This run uses the IHP SG13G2 PDK with a modified .lib file. The gates' delay, capacitance and power values were changed, so the results differ from those of the original IHP SG13G2. The other PDK files (.lef, .gds, wire RC) are unchanged.

--- src/rtl/acc_job_scheduler.sv ---
// Job sequencer in front of an accelerator: queues (U,V) jobs, launches them, forwards results.
// Optional watchdog on the done wait is enabled with ACC_TIMEOUT_EN.
module acc_job_scheduler #(
  parameter int DEPTH     = 4,
  parameter int ADDR_W    = 8,
  parameter int START_CYC = 2,
  parameter int TIMEOUT   = 255
) (
  input  logic              clk,
  input  logic              rst,
  input  logic              job_valid,
  input  logic [1:0]        job_u,
  input  logic [4:0]        job_v,
  output logic              job_ready,
  output logic              acc_start,
  output logic [1:0]        acc_U,
  output logic [4:0]        acc_V,
  input  logic              acc_done,
  input  logic              acc_wr_req,
  input  logic [20:0]       acc_wr_data,
  output logic              mem_we,
  output logic [ADDR_W-1:0] mem_addr,
  output logic [20:0]       mem_wdata,
  output logic              busy,
  output logic [7:0]        jobs_done,
  output logic              err
);

  localparam int PW = $clog2(DEPTH);
  localparam int SW = (START_CYC > 1) ? $clog2(START_CYC) : 1;
  localparam logic [PW:0] ONE = 1;

  typedef enum logic [1:0] {
    S_IDLE,
    S_LAUNCH,
    S_WAIT,
    S_POP
  } state_e;

  state_e state_q, state_d;
  logic [SW-1:0] scnt_q, scnt_d;

  logic [6:0]    fifo_q [DEPTH];
  logic [PW:0]   wr_q, rd_q, cnt;
  logic [PW-1:0] rd_nx;
  logic          empty, push, pop;
  logic          load, load_nx, inc;

  logic [1:0]        u_q;
  logic [4:0]        v_q;
  logic [7:0]        jd_q;
  logic              we_q;
  logic [ADDR_W-1:0] addr_q, ptr_q;
  logic [20:0]       wdata_q;
  logic              fwd;

  assign cnt       = wr_q - rd_q;
  assign empty     = (cnt == '0);
  assign job_ready = ~cnt[PW];
  assign push      = job_valid & job_ready;
  assign rd_nx     = rd_q[PW-1:0] + 1'b1;

  always_ff @(posedge clk) begin
    if (push) fifo_q[wr_q[PW-1:0]] <= {job_u, job_v};
  end

  always_ff @(posedge clk or negedge rst) begin
    if (!rst) begin
      wr_q <= '0;
      rd_q <= '0;
    end else begin
      if (push) wr_q <= wr_q + 1'b1;
      if (pop)  rd_q <= rd_q + 1'b1;
    end
  end

`ifdef ACC_TIMEOUT_EN
  localparam int TW = $clog2(TIMEOUT + 1);
  logic [TW-1:0] wdog_q, wdog_d;
  logic          to_q, to_d, err_q, err_d;

  always_ff @(posedge clk or negedge rst) begin
    if (!rst) begin
      wdog_q <= '0;
      to_q   <= 1'b0;
      err_q  <= 1'b0;
    end else begin
      wdog_q <= wdog_d;
      to_q   <= to_d;
      err_q  <= err_d;
    end
  end
`else
  logic to_q, err_q;
  logic unused_timeout;
  assign to_q           = 1'b0;
  assign err_q          = 1'b0;
  assign unused_timeout = (TIMEOUT != 0);
`endif

  always_comb begin
    state_d = state_q;
    scnt_d  = scnt_q;
    pop     = 1'b0;
    inc     = 1'b0;
    load    = 1'b0;
    load_nx = 1'b0;
`ifdef ACC_TIMEOUT_EN
    wdog_d  = '0;
    to_d    = to_q;
    err_d   = err_q;
`endif
    unique case (state_q)
      S_IDLE: begin
        if (!empty) begin
          state_d = S_LAUNCH;
          scnt_d  = '0;
          load    = 1'b1;
        end
      end
      S_LAUNCH: begin
        if (scnt_q == SW'(START_CYC - 1)) state_d = S_WAIT;
        else scnt_d = scnt_q + 1'b1;
      end
      S_WAIT: begin
`ifdef ACC_TIMEOUT_EN
        wdog_d = wdog_q + 1'b1;
        if (acc_done) begin
          state_d = S_POP;
        end else if (wdog_q == TW'(TIMEOUT - 1)) begin
          state_d = S_POP;
          to_d    = 1'b1;
          err_d   = 1'b1;
        end
`else
        if (acc_done) state_d = S_POP;
`endif
      end
      S_POP: begin
        pop = 1'b1;
        inc = ~to_q;
`ifdef ACC_TIMEOUT_EN
        to_d = 1'b0;
`endif
        // Decide on the pre-pop count; a same-cycle push is seen next cycle
        if (cnt > ONE) begin
          state_d = S_LAUNCH;
          scnt_d  = '0;
          load_nx = 1'b1;
        end else begin
          state_d = S_IDLE;
        end
      end
      default: state_d = S_IDLE;
    endcase
  end

  assign fwd = acc_wr_req & ((state_q == S_LAUNCH) | (state_q == S_WAIT));

  always_ff @(posedge clk or negedge rst) begin
    if (!rst) begin
      state_q <= S_IDLE;
      scnt_q  <= '0;
      u_q     <= '0;
      v_q     <= '0;
      jd_q    <= '0;
      we_q    <= 1'b0;
      addr_q  <= '0;
      wdata_q <= '0;
      ptr_q   <= '0;
    end else begin
      state_q <= state_d;
      scnt_q  <= scnt_d;
      if (load) {u_q, v_q} <= fifo_q[rd_q[PW-1:0]];
      if (load_nx) {u_q, v_q} <= fifo_q[rd_nx];
      if (inc && jd_q != 8'hFF) jd_q <= jd_q + 1'b1;
      we_q <= fwd;
      if (fwd) begin
        addr_q  <= ptr_q;
        wdata_q <= acc_wr_data;
        ptr_q   <= ptr_q + 1'b1;
      end
    end
  end

  assign acc_start = (state_q == S_LAUNCH);
  assign acc_U     = u_q;
  assign acc_V     = v_q;
  assign mem_we    = we_q;
  assign mem_addr  = addr_q;
  assign mem_wdata = wdata_q;
  assign busy      = (state_q != S_IDLE) | ~empty;
  assign jobs_done = jd_q;
  assign err       = err_q;

endmodule

--- config.mk ---
export PLATFORM = ihp-sg13g2
export DESIGN_NAME = acc_job_scheduler
export DESIGN_NICKNAME = d
export VERILOG_FILES = /design/src/rtl/acc_job_scheduler.sv
export SDC_FILE = /design/constraint.sdc
export NUM_CORES = 1
export LEC_CHECK = 0
export BUFFER_PORTS_ARGS = -buffer_cell sg13g2_buf_2
export CAP_MARGIN = 20
export CORE_MARGIN = 30
export CORE_UTILIZATION = 50
export DETAILED_ROUTE_END_ITERATION = 8
export HOLD_SLACK_MARGIN = 0.08
export LIB_FILES = /design/modified/sg13g2_stdcell_typ_1p20V_25C.lib
export MAX_ROUTING_LAYER = Metal4
export PLACE_DENSITY = 0.75
export SYNTH_ARGS = -nofsm -noshare
export SYNTH_HDL_FRONTEND = slang
export SYNTH_SLANG_ARGS = --single-unit
--- constraint.sdc ---
create_clock -name clk -period 1.3 [get_ports clk]
set_input_delay 0.13 -clock clk [delete_from_list [all_inputs] [get_ports clk]]
set_output_delay 0.13 -clock clk [all_outputs]
set_load 0.03 [all_outputs]
--- ihp-sg13g2_excerpts/config.mk ---
# Some lines of ihp-sg13g2/config.mk
# The design's config.mk overrides what is set with ?=.
export DONT_USE_CELLS += \
sg13g2_lgcp_1 \
sg13g2_sighold \
sg13g2_slgcp_1 \
sg13g2_dfrbp_2
export MIN_ROUTING_LAYER    ?= Metal2
export MAX_ROUTING_LAYER    ?= Metal5
--- ihp-sg13g2_excerpts/tech.lef ---
# Some lines of ihp-sg13g2/lef/sg13g2_tech.lef
LAYER Metal1
  TYPE ROUTING ;
  DIRECTION HORIZONTAL ;
  PITCH 0.42 ;
  WIDTH 0.16 ;
END Metal1
LAYER Metal2
  TYPE ROUTING ;
  DIRECTION VERTICAL ;
  PITCH 0.48 ;
  WIDTH 0.20 ;
END Metal2
LAYER Metal3
  TYPE ROUTING ;
  DIRECTION HORIZONTAL ;
  PITCH 0.42 ;
  WIDTH 0.20 ;
END Metal3
LAYER Metal4
  TYPE ROUTING ;
  DIRECTION VERTICAL ;
  PITCH 0.48 ;
  WIDTH 0.20 ;
END Metal4
LAYER Metal5
  TYPE ROUTING ;
  DIRECTION HORIZONTAL ;
  PITCH 0.42 ;
  WIDTH 0.20 ;
END Metal5
# Some lines of ihp-sg13g2/lef/sg13g2_stdcell.lef
SITE CoreSite
  CLASS CORE ;
  SIZE 0.48 BY 3.78 ;
END CoreSite
--- ihp-sg13g2_excerpts/setRC.tcl ---
# Some lines of ihp-sg13g2/setRC.tcl
# kohm/um and pF/um, for estimates until the routed wires are extracted.
set_layer_rc -layer Metal2 -resistance 2.53519E-03 -capacitance 1.69121E-04
set_layer_rc -layer Metal3 -resistance 1.54329E-03 -capacitance 1.82832E-04
set_layer_rc -layer Metal4 -resistance 6.31424E-04 -capacitance 1.66454E-04
set_layer_rc -layer Metal5 -resistance 6.84051E-04 -capacitance 8.57431E-05
set_wire_rc -signal -resistance 2.07259E-03 -capacitance 1.73072E-04
set_wire_rc -clock -resistance 2.48603E-03 -capacitance 1.44812E-04
--- ihp-sg13g2_excerpts/modified/cells.lib ---
/* modified .lib: these are not the original PDK's values */
/* Excerpt of the modified library that the flow read. Cells: for some kinds of gate, the type with
   the most total area after synthesis (run 1). It also covers part of the worst setup path after
   synthesis (run 1). Delay tables are given for some arcs of that path, cut to the rows and columns
   near its slews and loads. Of an arc's conditions, only those that set its delay on the path are
   kept. Further tables are examples, with their first few index points only. Other cells,
   attributes and tables are omitted. */
/* /design/modified/sg13g2_stdcell_typ_1p20V_25C.lib (modified) */
library (sg13g2_stdcell_typ_1p20V_25C) {
  delay_model : table_lookup;
  capacitive_load_unit (1,pf);
  leakage_power_unit : "1pW";
  time_unit : "1ns";
  voltage_unit : "1V";
  input_threshold_pct_fall : 50;
  input_threshold_pct_rise : 50;
  nom_voltage : 1.2;
  output_threshold_pct_fall : 50;
  output_threshold_pct_rise : 50;
  slew_lower_threshold_pct_fall : 20;
  slew_lower_threshold_pct_rise : 20;
  slew_upper_threshold_pct_fall : 80;
  slew_upper_threshold_pct_rise : 80;
  power_lut_template (POWER_7x7ds1) {
    variable_1 : input_transition_time;
    variable_2 : total_output_net_capacitance;
  }
  lu_table_template (TIMING_DELAY_7x7ds1) {
    variable_1 : input_net_transition;
    variable_2 : total_output_net_capacitance;
  }
  power_lut_template (passive_POWER_7x1ds1) {
    variable_1 : input_transition_time;
  }
  cell (sg13g2_a21oi_1) {
    area : 9.072;
    cell_leakage_power : 121.346;
    pin (Y) {
      direction : "output";
      function : "!((A1*A2)+B1)";
      max_capacitance : 0.3;
      timing () {
        related_pin : "A2";
        timing_sense : negative_unate;
        timing_type : combinational;
        cell_rise (TIMING_DELAY_7x7ds1) {
          index_1 ("0.0186, 0.0966");
          index_2 ("0.001, 0.0234");
          values ( \
            "0.042308, 0.143567", \
            "0.0640059, 0.16912" \
          );
        }
      }
    }
    pin (A1) {
      direction : "input";
      capacitance : 0.00340573;
      rise_capacitance : 0.00337409;
      fall_capacitance : 0.00343737;
    }
    pin (A2) {
      direction : "input";
      capacitance : 0.00344592;
      rise_capacitance : 0.00349828;
      fall_capacitance : 0.00339357;
    }
    pin (B1) {
      direction : "input";
      capacitance : 0.00325247;
      rise_capacitance : 0.00333214;
      fall_capacitance : 0.0031728;
    }
  }
  cell (sg13g2_and2_1) {
    area : 9.072;
    cell_leakage_power : 99.0792;
    pin (X) {
      direction : "output";
      function : "(A*B)";
      max_capacitance : 0.3;
      timing () {
        related_pin : "A";
        timing_sense : positive_unate;
        timing_type : combinational;
        cell_rise (TIMING_DELAY_7x7ds1) {
          index_1 ("0.0186, 0.0966");
          index_2 ("0.001, 0.0234, 0.039");
          values ( \
            "0.0503861, 0.102662, 0.135877", \
            "0.0748503, 0.127866, 0.161023" \
          );
        }
      }
    }
    pin (A) {
      direction : "input";
      capacitance : 0.00231373;
      rise_capacitance : 0.00231538;
      fall_capacitance : 0.00231207;
    }
    pin (B) {
      direction : "input";
      capacitance : 0.00230787;
      rise_capacitance : 0.00235644;
      fall_capacitance : 0.00225929;
    }
  }
  cell (sg13g2_buf_2) {
    area : 9.072;
    cell_leakage_power : 225.116;
    pin (X) {
      direction : "output";
      function : "A";
      max_capacitance : 0.6;
      timing () {
        related_pin : "A";
        timing_sense : positive_unate;
        timing_type : combinational;
        cell_fall (TIMING_DELAY_7x7ds1) {
          index_1 ("0.0186, 0.0966");
          index_2 ("0.001, 0.0468, 0.078");
          values ( \
            "0.0622687, 0.125019, 0.16086", \
            "0.0992753, 0.163352, 0.199279" \
          );
        }
      }
    }
    pin (A) {
      direction : "input";
      capacitance : 0.00290738;
      rise_capacitance : 0.00295593;
      fall_capacitance : 0.00285883;
    }
  }
  cell (sg13g2_dfrbpq_1) {
    area : 48.9888;
    cell_leakage_power : 474.78;
    pin (Q) {
      direction : "output";
      function : "IQ";
      max_capacitance : 0.3;
      timing () {
        related_pin : "CLK";
        timing_sense : non_unate;
        timing_type : rising_edge;
        cell_rise (TIMING_DELAY_7x7ds1) {
          index_1 ("0.0186, 0.0966");
          index_2 ("0.001, 0.0234");
          values ( \
            "0.126613, 0.17946", \
            "0.157045, 0.210359" \
          );
        }
      }
    }
    pin (CLK) {
      direction : "input";
      capacitance : 0.00210496;
      rise_capacitance : 0.00225671;
      fall_capacitance : 0.00192791;
      internal_power () {
        rise_power (passive_POWER_7x1ds1) {
          index_1 ("0.0186, 0.0966");
          values ( \
            "0.0142504, 0.013752" \
          );
        }
      }
    }
    pin (D) {
      direction : "input";
      capacitance : 0.00107891;
      rise_capacitance : 0.00107124;
      fall_capacitance : 0.00108659;
    }
    pin (RESET_B) {
      direction : "input";
      capacitance : 0.00386586;
      rise_capacitance : 0.00387341;
      fall_capacitance : 0.00385957;
    }
    ff (IQ,IQN) {
      clear : "RESET_B'";
      clocked_on : "CLK";
      next_state : "D";
    }
  }
  cell (sg13g2_inv_1) {
    area : 5.4432;
    cell_leakage_power : 47.8824;
    pin (Y) {
      direction : "output";
      function : "!(A)";
      max_capacitance : 0.3;
      timing () {
        related_pin : "A";
        timing_sense : negative_unate;
        timing_type : combinational;
        cell_rise (TIMING_DELAY_7x7ds1) {
          index_1 ("0.0186, 0.0966, 0.174");
          index_2 ("0.001, 0.0234, 0.039");
          values ( \
            "0.0168631, 0.0696155, 0.105072", \
            "0.0326634, 0.104451, 0.14132", \
            "0.0405566, 0.132045, 0.173214" \
          );
        }
      }
    }
    pin (A) {
      direction : "input";
      capacitance : 0.00240866;
      rise_capacitance : 0.00245213;
      fall_capacitance : 0.0023652;
    }
  }
  cell (sg13g2_mux2_1) {
    area : 18.144;
    cell_leakage_power : 174.901;
    pin (X) {
      direction : "output";
      function : "(!S*A0)+(S*A1)";
      max_capacitance : 0.3;
      timing () {
        related_pin : "S";
        timing_sense : negative_unate;
        timing_type : combinational;
        when : "(A0 * !A1)";
        cell_rise (TIMING_DELAY_7x7ds1) {
          index_1 ("0.0186, 0.0966, 0.174");
          index_2 ("0.001, 0.0234");
          values ( \
            "0.0751153, 0.120123", \
            "0.0967609, 0.141836", \
            "0.110222, 0.15528" \
          );
        }
      }
      internal_power () {
        related_pin : "S";
        rise_power (POWER_7x7ds1) {
          index_1 ("0.0186, 0.0966");
          index_2 ("0.001, 0.0234");
          values ( \
            "0.0150674, 0.0156992", \
            "0.0149158, 0.0155156" \
          );
        }
      }
    }
    pin (A0) {
      direction : "input";
      capacitance : 0.0025303;
      rise_capacitance : 0.00256894;
      fall_capacitance : 0.00249165;
    }
    pin (A1) {
      direction : "input";
      capacitance : 0.002625;
      rise_capacitance : 0.00266348;
      fall_capacitance : 0.00258651;
    }
    pin (S) {
      direction : "input";
      capacitance : 0.00459578;
      rise_capacitance : 0.0046379;
      fall_capacitance : 0.00455367;
    }
  }
  cell (sg13g2_nand4_1) {
    area : 10.8864;
    cell_leakage_power : 71.426;
    pin (Y) {
      direction : "output";
      function : "!(A*B*C*D)";
      max_capacitance : 0.3;
      timing () {
        related_pin : "D";
        timing_sense : negative_unate;
        timing_type : combinational;
        cell_fall (TIMING_DELAY_7x7ds1) {
          index_1 ("0.174, 0.3294");
          index_2 ("0.001, 0.0234");
          values ( \
            "0.08602, 0.213136", \
            "0.103693, 0.24073" \
          );
        }
      }
    }
    pin (A) {
      direction : "input";
      capacitance : 0.00269877;
      rise_capacitance : 0.00272832;
      fall_capacitance : 0.00266921;
    }
    pin (B) {
      direction : "input";
      capacitance : 0.00282972;
      rise_capacitance : 0.00292056;
      fall_capacitance : 0.00273887;
    }
    pin (C) {
      direction : "input";
      capacitance : 0.00284733;
      rise_capacitance : 0.00295011;
      fall_capacitance : 0.00274454;
    }
    pin (D) {
      direction : "input";
      capacitance : 0.00281938;
      rise_capacitance : 0.00293399;
      fall_capacitance : 0.00270477;
    }
  }
  cell (sg13g2_nor2b_1) {
    area : 9.072;
    cell_leakage_power : 127.653;
    pin (Y) {
      direction : "output";
      function : "!(A+!B_N)";
      max_capacitance : 0.3;
      timing () {
        related_pin : "A";
        timing_sense : negative_unate;
        timing_type : combinational;
        cell_rise (TIMING_DELAY_7x7ds1) {
          index_1 ("0.0186, 0.0966, 0.174");
          index_2 ("0.001, 0.0234");
          values ( \
            "0.0328495, 0.156322", \
            "0.0541763, 0.189125", \
            "0.0656732, 0.220226" \
          );
        }
      }
    }
    pin (A) {
      direction : "input";
      capacitance : 0.00222184;
      rise_capacitance : 0.00227801;
      fall_capacitance : 0.00216568;
    }
    pin (B_N) {
      direction : "input";
      capacitance : 0.00172211;
      rise_capacitance : 0.00174506;
      fall_capacitance : 0.00169916;
    }
  }
  cell (sg13g2_o21ai_1) {
    area : 9.072;
    cell_leakage_power : 122.841;
    pin (Y) {
      direction : "output";
      function : "!((A1+A2)*B1)";
      max_capacitance : 0.3;
      timing () {
        related_pin : "A1";
        timing_sense : negative_unate;
        timing_type : combinational;
        cell_rise (TIMING_DELAY_7x7ds1) {
          index_1 ("0.0186, 0.0966, 0.174");
          index_2 ("0.001, 0.0234, 0.039");
          values ( \
            "0.0528048, 0.176665, 0.261477", \
            "0.0753252, 0.202265, 0.287301", \
            "0.0899684, 0.224174, 0.309521" \
          );
        }
      }
    }
    pin (A1) {
      direction : "input";
      capacitance : 0.00343898;
      rise_capacitance : 0.00353346;
      fall_capacitance : 0.0033445;
    }
    pin (A2) {
      direction : "input";
      capacitance : 0.00340741;
      rise_capacitance : 0.00359809;
      fall_capacitance : 0.00321673;
    }
    pin (B1) {
      direction : "input";
      capacitance : 0.00327382;
      rise_capacitance : 0.00336561;
      fall_capacitance : 0.00318203;
    }
  }
  cell (sg13g2_tiehi) {
    area : 7.2576;
    cell_leakage_power : 58.0661;
    pin (L_HI) {
      direction : "output";
      function : "1";
    }
  }
  cell (sg13g2_xnor2_1) {
    area : 14.5152;
    cell_leakage_power : 161.657;
    pin (Y) {
      direction : "output";
      function : "!(A^B)";
      max_capacitance : 0.3;
      timing () {
        related_pin : "B";
        timing_sense : non_unate;
        timing_type : combinational;
        cell_rise (TIMING_DELAY_7x7ds1) {
          index_1 ("0.0186, 0.0966");
          index_2 ("0.039, 0.0648");
          values ( \
            "0.199972, 0.309954", \
            "0.226837, 0.336906" \
          );
        }
      }
      internal_power () {
        related_pin : "B";
        rise_power (POWER_7x7ds1) {
          index_1 ("0.0186, 0.0966, 0.174");
          index_2 ("0.001, 0.0234");
          values ( \
            "0.0150343, 0.0149718", \
            "0.014397, 0.014695", \
            "0.0144076, 0.0147213" \
          );
        }
      }
    }
    pin (A) {
      direction : "input";
      capacitance : 0.00584666;
      rise_capacitance : 0.00588118;
      fall_capacitance : 0.00581214;
    }
    pin (B) {
      direction : "input";
      capacitance : 0.00529184;
      rise_capacitance : 0.00531399;
      fall_capacitance : 0.00526969;
    }
  }
}
# results with the modified .lib
==> Word-level counts from Yosys, hierarchy flattened <==
Memories as Yosys holds them, arrays and structs flattened.
Index checks and enable logic that the tools add are counted.
{ "op_classes": {"add_sub_neg": 7, "order_cmp": 1, "n_eq_ne": 8, "n_mux": 20, "bitwise": 6, "n_reduce_logical": 8} }
{ "op_table": {"columns": ["cell", "count"], "rows": [
  ["8-bit by 1-bit adder with 8-bit output (second input constant)", 2],
  ["1-bit two-way mux", 11],
  ["2-bit two-way mux", 5],
  ["5-bit two-way mux", 2],
  ["8-bit inequality test (second input constant)", 1],
  ["2-bit case mux with 4 select lines", 1],
  ["3-bit by 1-bit adder with 3-bit output (second input constant)", 2],
  ["2-bit inequality test (second input constant)", 3],
  ["3-bit AND reduction", 2],
  ["2-bit equality test (second input constant)", 2],
  ["2-bit nonzero test", 2],
  ["3-bit by 1-bit greater-than comparator with 1-bit output (second input constant)", 1],
  ["3-bit zero test", 1],
  ["1-bit case mux with 3 select lines", 1],
  ["3-bit nonzero test", 1],
  ["3-bit subtractor", 1],
  ["2-bit by 1-bit adder with 2-bit output (second input constant)", 1],
  ["1-bit AND", 2],
  ["2-bit by 1-bit equality test with 1-bit output (second input constant)", 1],
  ["2-bit zero test", 1],
  ["2-bit by 1-bit inequality test with 1-bit output (second input constant)", 1],
  ["1-bit NOT", 2],
  ["1-bit OR", 2],
  ["1-bit adder (second input constant)", 1],
  ["1-bit logical AND", 1]
]} }
{ "word_totals": {"register_bits": 62, "ram_bits": 28, "out_inout_bits": 49, "elab_cells": 62, "mem_count": 1} }
{ "memory_table": {"columns": ["memory", "words", "width", "rd", "rd_ports_with_merged_regs", "write_ports", "line_no", "source"], "rows": [
  ["fifo_q", 4, 7, 2, 0, 1, "43", "logic [6:0] fifo_q [DEPTH];"]
]} }

==> Logic depth before layout (Yosys ltp) <==
Gate-level depths: netlist (run 1).
{ "logic_depth": {"depth_word": 6, "depth_mapped": 8, "ltp_nobuf": 7} }

==> Least setup slack after synthesis (run 1) <==
No wires, ideal clock.
{ "synth_path": {"path_type": "reg2reg", "start": "register rd_q[1]", "end": "memory fifo_q[0][0]", "arrival_time_ns": 0.920, "required_ns": 1.207, "setup_slack_ns": 0.288, "stages_incl_launch_ff": 8, "synth_period_minus_slack_ns": 1.012, "path_cell_list": "dfrbpq_1 > buf_8 > nand2b_2 > a21oi_1 > xnor2_1 > nand4_1 > buf_2 > mux2_1"} }
{ "synth_via": {"elab_chain_cells": 5} }
{ "synth_rtl": {"columns": ["element", "line_no", "source"], "rows": [
  ["from (decl)", "44", "logic [PW:0] wr_q, rd_q, cnt;"],
  ["from (signal assigned)", "73", "if (pop) rd_q <= rd_q + 1'b1;"],
  ["3-bit subtractor", "57", "assign cnt = wr_q - rd_q;"],
  ["1-bit NOT", "59", "assign job_ready = ~cnt[PW];"],
  ["named net job_ready", "14", "output logic job_ready,"],
  ["1-bit AND", "60", "assign push = job_valid & job_ready;"],
  ["1-bit two-way mux", "64", "if (push) fifo_q[wr_q[PW-1:0]] <= {job_u, job_v};"],
  ["1-bit two-way mux (not written as such)", "64", null],
  ["to (decl)", "43", null]
]} }
The timed path passes the listed nets, and every way through them passes these cells.

==> Final worst setup path (run 1) <==
{ "layout_path": {"start": "register rd_q[1]", "end": "output job_ready"} }
{ "layout_via": {"elab_chain_cells": 2} }
{ "layout_rtl": {"columns": ["element", "line_no"], "rows": [
  ["3-bit subtractor", "57"],
  ["1-bit NOT", "59"],
  ["to (decl)", "14"]
]} }
Every way passes these cells.

==> Cells and area after synthesis (run 1), for the excerpt's cell types <==
{ "synth_cells_by_type": {"columns": ["lib_cell", "count", "area_um2"], "rows": [
  ["dfrbpq_1", 90, 4409.0],
  ["mux2_1", 61, 1106.8],
  ["xnor2_1", 20, 290.3],
  ["and2_1", 11, 99.8],
  ["nand4_1", 8, 87.1],
  ["a21oi_1", 9, 81.6],
  ["buf_2", 9, 81.6],
  ["nor2b_1", 7, 63.5],
  ["inv_1", 7, 38.1],
  ["o21ai_1", 4, 36.3],
  ["tiehi", 1, 7.3],
  ["types not in the excerpt (21)", 79, 1279.0],
  ["all cells", 306, 7580.4]
]} }

==> Slew, load and delay along the worst setup path after synthesis (run 1) <==
No wires, ideal clock.
{ "synth_launch": {"path_type": "reg2reg", "launch_clock_arrival_ns": 0.0000} }
{ "synth_arcs": {"columns": ["lib_cell", "pins", "edges", "input_transition_ns", "load_cap_pF", "cell_delay_ns", "out_arrival_ns"], "rows": [
  ["dfrbpq_1", "CLK->Q", "rise->rise", 0.0000, 0.0173, 0.1577, 0.1577],
  ["buf_8", "A->X", "rise->rise", 0.0646, 0.0686, 0.1069, 0.2646],
  ["nand2b_2", "B->Y", "rise->fall", 0.0496, 0.0060, 0.0325, 0.2971],
  ["a21oi_1", "A2->Y", "fall->rise", 0.0248, 0.0053, 0.0636, 0.3607],
  ["xnor2_1", "B->Y", "rise->rise", 0.0553, 0.0446, 0.2366, 0.5973],
  ["nand4_1", "D->Y", "rise->fall", 0.2895, 0.0029, 0.1103, 0.7076],
  ["buf_2", "A->X", "fall->fall", 0.0596, 0.0319, 0.1245, 0.8322],
  ["mux2_1", "S->X", "fall->rise", 0.0623, 0.0011, 0.0874, 0.9195]
]} }
{ "synth_capture": {"arrival_time_ns": 0.9195, "required_ns": 1.2072, "setup_slack_ns": 0.2877} }

# results with the modified .lib
==> results.json, run 1 <==
{
  "hold_viol": 0,
  "grtUsageTotal": 0.07831,
  "tapCellCount": 0,
  "area_growth_pct": 25.73,
  "cts_sinks": 90,
  "holdPathStages": 1,
  "r2r.worst_path.cells": 6,
  "endpoint_kind": "primary output",
  "ys_seq_area_frac": 0.5816,
  "drive_gt1_frac": 0.2305,
  "final_cell_mix": "dfrbpq_1 (90), buf_2 (84), mux2_1 (61), dlygate4sd3_1 (32), buf_1 (29)",
  "drv_slew": 0,
  "pwr-share-clk": 0.114,
  "cts.reportedPaths.clkPinSlew_ns": 0.04,
  "synth_ff_type": "dfrbpq_1",
  "drt-pass1-iter-count": 4,
  "worstSetupStartpointType": "flip-flop",
  "timing.max_cap.violations": 0,
  "dpl_cell_area_um2": 8569,
  "rsz0062_at_grt": "false",
  "holdCritStartpoint": "ptr_q[7]$_DFFE_PN0P_",
  "pwr-share-seq": 0.497,
  "post_layout_nonfiller_instances": 486,
  "r2r-start": "rd_q[1]$_DFFE_PN0P_",
  "yosysUniqueCellTypes": 32,
  "antenna_found_initial": 0,
  "grt_max_degree": 17,
  "fp.dieH_um": 183.1,
  "root_buffer": "buf_4",
  "dr_wl_metal4_um": 133,
  "metal3WireLength_um": 6722,
  "dp_hpwl_um": 10660,
  "ys_seq_elements": 90,
  "die_w_um": 183.1,
  "cts_max_path_buffers": 2,
  "tritoncts": "done",
  "synth.avg_cell_area_um2": 24.77,
  "wl_per_cell_um": 28.79,
  "detailroute.via_count": 2799,
  "synth_warnings": 1,
  "fin_crit_sh": 0.9410,
  "cp-startpoint": "rd_q[1]$_DFFE_PN0P_",
  "utilization": 0.6412,
  "drt-metal2-wl_um": 7134,
  "num_rows": 32,
  "totalPowerFinal_mw": 15.55,
  "finalSetupViolCount": 0,
  "timing.rr.end": "fifo_q[0][6]$_DFFE_PP_",
  "drt-total-wl_um": 13990,
  "insertedDiodeCount": 0,
  "arrival_ns": 1.09,
  "skew_ns": 0.002800,
  "drc": 0,
  "final_antenna_net_count": 0,
  "worst_pin_slew_ns": 0.3136,
  "path_max_fanout": 8,
  "dpl.cell_count": 430,
  "pwr-share-comb": 0.389,
  "fmax_mhz": 817.5,
  "worstHoldEndpoint": "ptr_q[7]$_DFFE_PN0P_",
  "period_minus_slack_ns": 1.223,
  "outcome": "finished with violations",
  "place_congestion": 0.7379,
  "p_per_area_nw_per_um2": 1632,
  "viasPerCell": 5.759,
  "sw_frac_of_total": 0.2196,
  "htree_levels": 4,
  "internal_power_mw": 12.13,
  "grt_pass1_vias": 3097,
  "power.switching_mw": 3.415,
  "drv_fanout": 1,
  "synthCells": 306,
  "portBuffers": 80,
  "cp.required_ns": 1.17,
  "layout.nets": 515,
  "failed_checks": "max-fanout violations",
  "grt.overflow.total": 0,
  "initial_utilization": 0.5100,
  "core_area_um2": 14860,
  "topRoutingLayerUsed": "Metal4",
  "first_iter_violations": 75,
  "netlist_area_um2": 7581,
  "maxSlewHeadroom": 0.8749,
  "numCtsBuffers": 17,
  "rrSetupSlack_ns": 0.22,
  "finalSetupTns_ns": 0,
  "leakage_nw": 411.8,
  "ios": 82,
  "hold_class": "flip-flop to flip-flop",
  "finalInstanceArea_um2": 9531,
  "fillers": 665,
  "critPathKind": "flip-flop to primary output",
  "final_common_cell": "dfrbpq_1",
  "irDropWorstVdd_mv": 18.74,
  "clk_latency_ns": 0.35,
  "design.die.area_um2": 33540,
  "grt_pass1_wl_um": 21660
}
## through the flow
| step | setup WS (ns) | hold slack, ns |
|---|---|---|
| 3_3_place_gp | 0.2691 | 0.2093 |
| 3_5_place_dp | 0.2348 | 0.2183 |
| 2_1_floorplan | 0.2877 | 0.2014 |
| 5_1_grt | 0.003683 | 0.2384 |
| 6_report | 0.07672 | 0.2211 |
| 4_1_cts | 0.03976 | 0.2259 |
## registers in the layout, indices dropped and copies added, names as in the netlist
| signal | flops |
|---|---|
| fifo_q | 28 |
| mem_wdata | 21 |
| jobs_done | 8 |
| mem_addr | 8 |
| ptr_q | 8 |
| acc_V | 5 |
| rd_q | 3 |
| wr_q | 3 |
| acc_U | 2 |
| state_q | 2 |
| mem_we | 1 |
| scnt_q | 1 |
## synth_stat cells (3+ instances only)
cell / n / area [µm²]
buf_1: 3 / 21.77
a21oi_1: 9 / 81.65
xnor2_1: 20 / 290.3
nor2b_1: 7 / 63.50
a22oi_1: 5 / 54.24
mux4_1: 15 / 571.5
buf_2: 9 / 81.65
mux2_1: 61 / 1107
o21ai_1: 4 / 36.29
nor2_1: 5 / 36.29
nand3_1: 6 / 54.43
a21o_1: 3 / 38.10
nand2_1: 10 / 72.58
dfrbpq_1: 90 / 4409
and2_1: 11 / 99.79
nand4_1: 8 / 87.09
xor2_1: 5 / 72.58
inv_1: 7 / 38.10
nand2b_1: 7 / 63.50
a21oi_2: 5 / 72.58
## worst max-delay path, cell delays in order, from the launching register on
cell and delay, ns:
dfrbpq_1 0.24, nand2b_2 0.06, a21oi_1 0.09, xnor2_1 0.18
buf_2 0.18
## power by group through the flow
stage	registers [mW]	logic [mW]	clock network, mW
after floorplan	8.19	4.33	0
after global placement	7.75	5.90	0
after detailed placement	7.79	5.99	0
after CTS	7.74	6.08	1.80
after global routing	7.86	6.42	1.89
final	7.73	6.05	1.77
## worst max-delay path by stage
stage | endpoint | slack [ns] | cells past startpoint
finish | job_ready | 0.08 | 4
global route | job_ready | 0.004 | 4
detailed placement | acc_V[4]$_DFFE_PN0P_ | 0.23 | 6
CTS | busy | 0.04 | 5
floorplan | fifo_q[0][0]$_DFFE_PP_ | 0.29 | 7
global placement | acc_U[1]$_DFFE_PN0P_ | 0.27 | 6
## logic make-up after synthesis
family,after synthesis,share of synthesized area
simple gates,60,0.07324
other cells,2,0.001915
mux,77,0.2240
xor+xnor,25,0.04787
buf+inv,24,0.03016
compound gates,28,0.04114
flops,90,0.5816
## final cells by class
| cell class | instances | area, µm² | share of cell area |
|---|---|---|---|
| clock buffer | 17 | 391.9 | 0.04112 |
| clock inverter | 6 | 32.66 | 0.003427 |
| inverter | 8 | 48.99 | 0.005140 |
| multi-input combinational | 190 | 2928 | 0.3073 |
| sequential | 90 | 4409 | 0.4626 |
| tie | 29 | 210.5 | 0.02208 |
| timing repair buffer | 146 | 1510 | 0.1584 |
## what timing repair did
item / CTS / global route
cloned: 0 / 0
hold buffers: 32 / 0
pin swaps: 0 / 1
setup endpoints to repair: 1 / 1
setup buffers: 0 / 1
endpoints found under the hold margin: 61 / 0
gates resized for setup: 1 / 1
## routing by layer
layer,GRT usage,vias to the layer above
Metal5,-,-
Metal4,0,0
Metal3,0.09684,22
Metal2,0.1329,1267
Metal1,-,1510
No activity file was read; power rests on OpenSTA's default activity.
==> run 2, diff against run 1 <==
--- a/config.mk
+++ b/config.mk
@@ -14,6 +14,7 @@
 export LIB_FILES = /design/modified/sg13g2_stdcell_typ_1p20V_25C.lib
 export MAX_ROUTING_LAYER = Metal4
 export PLACE_DENSITY = 0.75
+export RECOVER_POWER = 25
 export SYNTH_ARGS = -nofsm -noshare
 export SYNTH_HDL_FRONTEND = slang
 export SYNTH_SLANG_ARGS = --single-unit
# results with the modified .lib
==> run 2 against run 1 <==
Effect of this change:
- the flow still finishes with violations (max-fanout violations)
- non-clock buffer count unchanged
- sequential power about the same
- cell area decreased by 0.25%
- wire length about the same
- first-iteration DRC count decreased by 2.7%
- global-route usage unchanged
- utilization decreased by 0.16 points
- critical endpoint unchanged
- largest power group unchanged
==> results.json, run 2 (synthesis gave the netlist of run 1 again) <==
{
  "outcome": "finished with violations",
  "failed_checks": "max-fanout violations",
  "sw_frac_of_total": 0.2196,
  "clk_latency_ns": 0.35,
  "cts_sinks": 90,
  "cp.required_ns": 1.17,
  "period_minus_slack_ns": 1.223,
  "r2r-start": "state_q[0]$_DFFE_PN0P_",
  "leakage_nw": 411.3,
  "drt-total-wl_um": 13980,
  "first_iter_violations": 73,
  "irDropWorstVdd_mv": 18.64,
  "path_max_fanout": 8,
  "viasPerCell": 5.753,
  "totalPowerFinal_mw": 15.51,
  "worstSetupStartpointType": "flip-flop",
  "p_per_area_nw_per_um2": 1631,
  "num_rows": 32,
  "path_buf_inv": 1,
  "critPathTopFamily": "flip-flops",
  "place_congestion": 0.7379,
  "drt-pass1-iter-count": 4,
  "drv_fanout": 1,
  "hold_viol": 0,
  "final_antenna_net_count": 0,
  "slowest_delay_ns": 0.24,
  "rsz0062_at_grt": "false",
  "cp_num_cells": 4,
  "worstPathCellList": "nand2b_2 -> a21oi_1 -> xnor2_1 -> buf_2",
  "final_common_cell": "dfrbpq_1",
  "critPathKind": "flip-flop to primary output",
  "timing.max_cap.violations": 0,
  "layout.nets": 515,
  "fp.dieH_um": 183.1,
  "final_cell_mix": "dfrbpq_1 (90), buf_2 (77), mux2_1 (61), buf_1 (36), dlygate4sd3_1 (32)",
  "area_growth_pct": 25.42,
  "worst_pin_slew_ns": 0.3136,
  "ios": 82,
  "rrSetupSlack_ns": 0.21,
  "hold_class": "flip-flop to flip-flop",
  "crit_end": "job_ready",
  "finalSetupTns_ns": 0,
  "pwr-share-clk": 0.114,
  "initial_utilization": 0.5100,
  "die_w_um": 183.1,
  "finalSetupViolCount": 0,
  "drv_slew": 0,
  "root_buffer": "buf_4",
  "wl_per_cell_um": 28.76,
  "internal_power_mw": 12.10,
  "grt_pass1_vias": 3097,
  "grt.overflow.total": 0,
  "design.die.area_um2": 33540,
  "largest_reg_flops": 28,
  "crit_slowest_cell": "dfrbpq_1",
  "core_area_um2": 14860,
  "power.switching_mw": 3.405,
  "drc": 0,
  "fin_crit_sh": 0.9410,
  "timing.rr.end": "mem_wdata[0]$_DFFE_PN0P_",
  "skew_ns": 0.002815,
  "arrival_ns": 1.09,
  "grt_pass1_wl_um": 21660,
  "endpoint_kind": "primary output",
  "cts.reportedPaths.clkPinSlew_ns": 0.04,
  "portBuffers": 80,
  "pwr-share-seq": 0.498,
  "tapCellCount": 0,
  "numCtsBuffers": 17,
  "tritoncts": "done",
  "antenna_found_initial": 0,
  "grtUsageTotal": 0.07831,
  "pwr-share-comb": 0.388,
  "fmax_mhz": 817.5,
  "r2r.worst_path.cells": 7,
  "insertedDiodeCount": 0,
  "drive_gt1_frac": 0.2119,
  "maxSlewHeadroom": 0.8749,
  "dp_hpwl_um": 10660,
  "htree_levels": 4,
  "cts_max_path_buffers": 2,
  "cp-startpoint": "rd_q[1]$_DFFE_PN0P_",
  "grt_max_degree": 17,
  "detailroute.via_count": 2796
}
## run 2: cell count changes in the layout (fill, tap and decap cells not counted)
cell and delta:
inv_1 +1, nand2b_2 -1, nand2b_1 +1, inv_4 -1, buf_2 -7, buf_1 +7
## run 2: per-layer routing
layer	track usage	up-vias	routed length [µm]
Metal4	0	0	133
Metal3	0.09684	22	6710
Metal2	0.1329	1265	7136
Metal1	-	1509	-
Metal5	-	-	0
## run 2: worst min-delay path by stage
stage                               startpoint  slack (ns)  depth (start not counted)              endpoint
after floorplan           ptr_q[7]$_DFFE_PN0P_        0.20                          1  ptr_q[7]$_DFFE_PN0P_
after global placement    ptr_q[7]$_DFFE_PN0P_        0.21                          1  ptr_q[7]$_DFFE_PN0P_
after detailed placement  ptr_q[7]$_DFFE_PN0P_        0.22                          1  ptr_q[7]$_DFFE_PN0P_
after CTS                 ptr_q[7]$_DFFE_PN0P_        0.23                          1  ptr_q[7]$_DFFE_PN0P_
after global routing      ptr_q[7]$_DFFE_PN0P_        0.24                          1  ptr_q[7]$_DFFE_PN0P_
final                     ptr_q[7]$_DFFE_PN0P_        0.22                          1  ptr_q[7]$_DFFE_PN0P_
## run 2: repair_timing
item	4_1_cts	5_1_grt
pin swaps	0	1
hold endpoints to repair	61	0
resized for setup	1	1
hold buffers	32	0
setup buffers	0	1
setup endpoints to repair	1	1
## run 2: area by class of cell
type,count,area (µm²)
Fill cell,673,5356
Clock buffer,17,391.9
Clock inverter,6,32.66
Tie cell,29,210.5
Timing Repair Buffer,146,1497
Inverter,8,43.55
Sequential cell,90,4409
Multi-Input combinational cell,190,2923
## run 2: power by group through the flow
stage / combinational (mW) / sequential (mW) / clock [mW]
finish: 6.01 / 7.73 / 1.77
global route: 6.38 / 7.86 / 1.89
CTS: 6.08 / 7.74 / 1.80
detailed placement: 5.99 / 7.79 / 0
global placement: 5.90 / 7.75 / 0
floorplan: 4.33 / 8.19 / 0
## run 2: through the flow
| step | std cells | instance area (µm²) | setup WS (ns) | hold WS [ns] | utilization |
|---|---|---|---|---|---|
| floorplan | 333 | 7777 | 0.2877 | 0.2014 | - |
| global placement | 430 | 8569 | 0.2691 | 0.2093 | 0.5765 |
| detailed placement | 430 | 8569 | 0.2348 | 0.2183 | 0.5765 |
| CTS | 485 | 9518 | 0.03976 | 0.2259 | 0.6404 |
| global route | 486 | 9507 | 0.003683 | 0.2384 | 0.6396 |
| finish | 486 | 9507 | 0.07671 | 0.2211 | 0.6396 |
==> run 3, diff against run 2 <==
--- a/config.mk
+++ b/config.mk
@@ -15,6 +15,7 @@
 export MAX_ROUTING_LAYER = Metal4
 export PLACE_DENSITY = 0.75
 export RECOVER_POWER = 25
+export SETUP_SLACK_MARGIN = 0.5
 export SYNTH_ARGS = -nofsm -noshare
 export SYNTH_HDL_FRONTEND = slang
 export SYNTH_SLANG_ARGS = --single-unit
==> constraint.sdc (replaced) <==
create_clock -name clk -period 1.15 [get_ports clk]
set_input_delay 0.115 -clock clk [delete_from_list [all_inputs] [get_ports clk]]
set_output_delay 0.115 -clock clk [all_outputs]
set_load 0.03 [all_outputs]
# results with the modified .lib
==> run 3 against run 2 <==
Effect of this change:
- the run ends with max-fanout violations, negative setup slack unresolved
- die area is the same
- via count increased by 34%
- clock-buffer cell count stayed put
- worst hold slack got worse by 0.15 ns
- largest power group is now combinational logic
- non-clock buffer count increased by 86
- critical path type is now flip-flop to flip-flop
- cell area is 22% higher
==> results.json, run 3 (synthesis gave the netlist of run 1 again) <==
{
  "grt.overflow.total": 0,
  "endpoint_kind": "flip-flop",
  "cts_hold_buf": 32,
  "seq_area_um2": 4503,
  "first_iter_violations": 340,
  "final_antenna_net_count": 0,
  "period_minus_slack_ns": 1.168,
  "post_layout_nonfiller_instances": 581,
  "cp.required_ns": 1.42,
  "setup_ws_ns": -0.01755,
  "failed_checks": "max-fanout violations, negative setup slack",
  "ios": 82,
  "hold_class": "primary input to flip-flop",
  "multi_input_area_um2": 3003,
  "timing.max_cap.violations": 0,
  "num_rows": 32,
  "dp_hpwl_um": 10820,
  "viasPerCell": 6.465,
  "die_w_um": 183.1,
  "tritoncts": "done",
  "detailroute.via_count": 3756,
  "finalSetupTns_ns": -0.01755,
  "wl_per_cell_um": 38.62,
  "cts_max_path_buffers": 2,
  "portBuffers": 80,
  "p_per_area_nw_per_um2": 1873,
  "worstSetupStartpointType": "flip-flop",
  "grtUsageTotal": 0.1048,
  "tapCellCount": 0,
  "fmax_mhz": 856.5,
  "drv_fanout": 1,
  "crit_slowest_cell": "dfrbpq_2",
  "largest_reg_flops": 28,
  "antenna_found_initial": 0,
  "drive_gt1_frac": 0.3787,
  "design.die.area_um2": 33540,
  "cp_common_cell": "buf_1",
  "fin_crit_sh": 1.015,
  "fp.dieH_um": 183.1,
  "layout.nets": 601,
  "finalSetupViolCount": 1,
  "htree_levels": 4,
  "irDropWorstVdd_mv": 36.24,
  "root_buffer": "buf_4",
  "slowest_delay_ns": 0.16,
  "drv_slew": 0,
  "grt_pass1_wl_um": 27810,
  "hold_viol": 0,
  "critPathKind": "flip-flop to flip-flop",
  "final_cell_mix": "buf_1 (79), buf_8 (72), mux2_1 (61), dfrbpq_2 (52), buf_2 (50)",
  "rrSetupSlack_ns": -0.02,
  "rsz0062_at_grt": "true",
  "worstPathCellList": "nand2b_2 -> buf_1 -> buf_1 -> buf_1 -> buf_1 -> buf_1 -> o21ai_1 -> buf_2 -> nand2_2 -> mux2_1",
  "leakage_nw": 360.3,
  "cts_sinks": 90,
  "insertedDiodeCount": 0,
  "outcome": "finished with violations",
  "path_max_fanout": 3,
  "dpl.cell_count": 437,
  "clk_latency_ns": 0.37,
  "drt-pass1-iter-count": 5,
  "maxSlewHeadroom": 0.9102,
  "final_common_cell": "buf_1",
  "drt-total-wl_um": 22440,
  "numCtsBuffers": 17,
  "cts.reportedPaths.clkPinSlew_ns": 0.04,
  "fillers": 465,
  "place_congestion": 0.6539,
  "grt_pass1_vias": 3510,
  "drc": 0,
  "skew_ns": 0.007015,
  "area_growth_pct": 53.28,
  "worst_pin_slew_ns": 0.2252,
  "core_area_um2": 14860,
  "arrival_ns": 1.44,
  "initial_utilization": 0.5100,
  "grt_max_degree": 17
}
-- run 3: path summary, 6_finish.rpt --
path	start	depth (start not counted)	end
hold reg to reg	wr_q[2]$_DFFE_PN0P_	1	wr_q[2]$_DFFE_PN0P_
min in group asynchronous	rst	2	mem_wdata[5]$_DFFE_PN0P_
setup / recovery	wr_q[0]$_DFFE_PN0P_	10	acc_V[0]$_DFFE_PN0P_
hold / removal	job_valid	4	wr_q[2]$_DFFE_PN0P_
setup reg to reg	wr_q[0]$_DFFE_PN0P_	10	acc_V[0]$_DFFE_PN0P_
max in group asynchronous	rst	4	rd_q[0]$_DFFE_PN0P_
-- run 3: power by group --
group	switching (mW)	internal, mW
sequential	0.939	8.30
clock	0.855	1.33
combinational	3.43	6.91
-- run 3: through the flow --
stage	power, mW	hold slack [ns]	util	setup WS (ns)	instance area (µm²)
2_1_floorplan	14.53	0.1936	-	0.1733	7978
3_3_place_gp	15.62	0.2096	0.5848	0.2009	8693
3_5_place_dp	15.76	0.2135	0.5863	0.1165	8715
4_1_cts	20.49	0.08223	0.7559	0.08285	11230
5_1_grt	22.40	0.08304	0.7817	-0.05576	11620
6_report	21.76	0.06731	0.7817	-0.01755	11620
-- run 3: critical path, delay by kind of cell (launching register included) --
| family | cells | cell delay [ns] |
|---|---|---|
| simple gates | 2 | 0.15 |
| flops | 1 | 0.16 |
| mux | 1 | 0.10 |
| buf+inv | 6 | 0.55 |
| compound gates | 1 | 0.12 |
-- run 3: metal layers --
layer | vias up | track usage | wire [µm]
Metal4 | 0 | 0.006731 | 2288
Metal1 | 1687 | - | -
Metal2 | 1812 | 0.2085 | 12050
Metal3 | 257 | 0.1005 | 8106
Metal5 | - | - | 0
-- run 3: cell type report --
cell class | count | area share
inverter | 8 | 0.005309
clock buffer | 17 | 0.03373
sequential | 90 | 0.3876
timing repair buffer | 232 | 0.2898
tie | 29 | 0.01811
multi-input combinational | 190 | 0.2584
clock inverter | 15 | 0.007027
-- run 3: what timing repair did --
item                                    in CTS  in global routing
endpoints found under the hold margin       56                  1
pin swaps                                   16                 13
setup buffers                               60                 20
gates resized for setup                    186                 31
endpoints found under the setup margin     132                145
gates cloned                                 0                  0
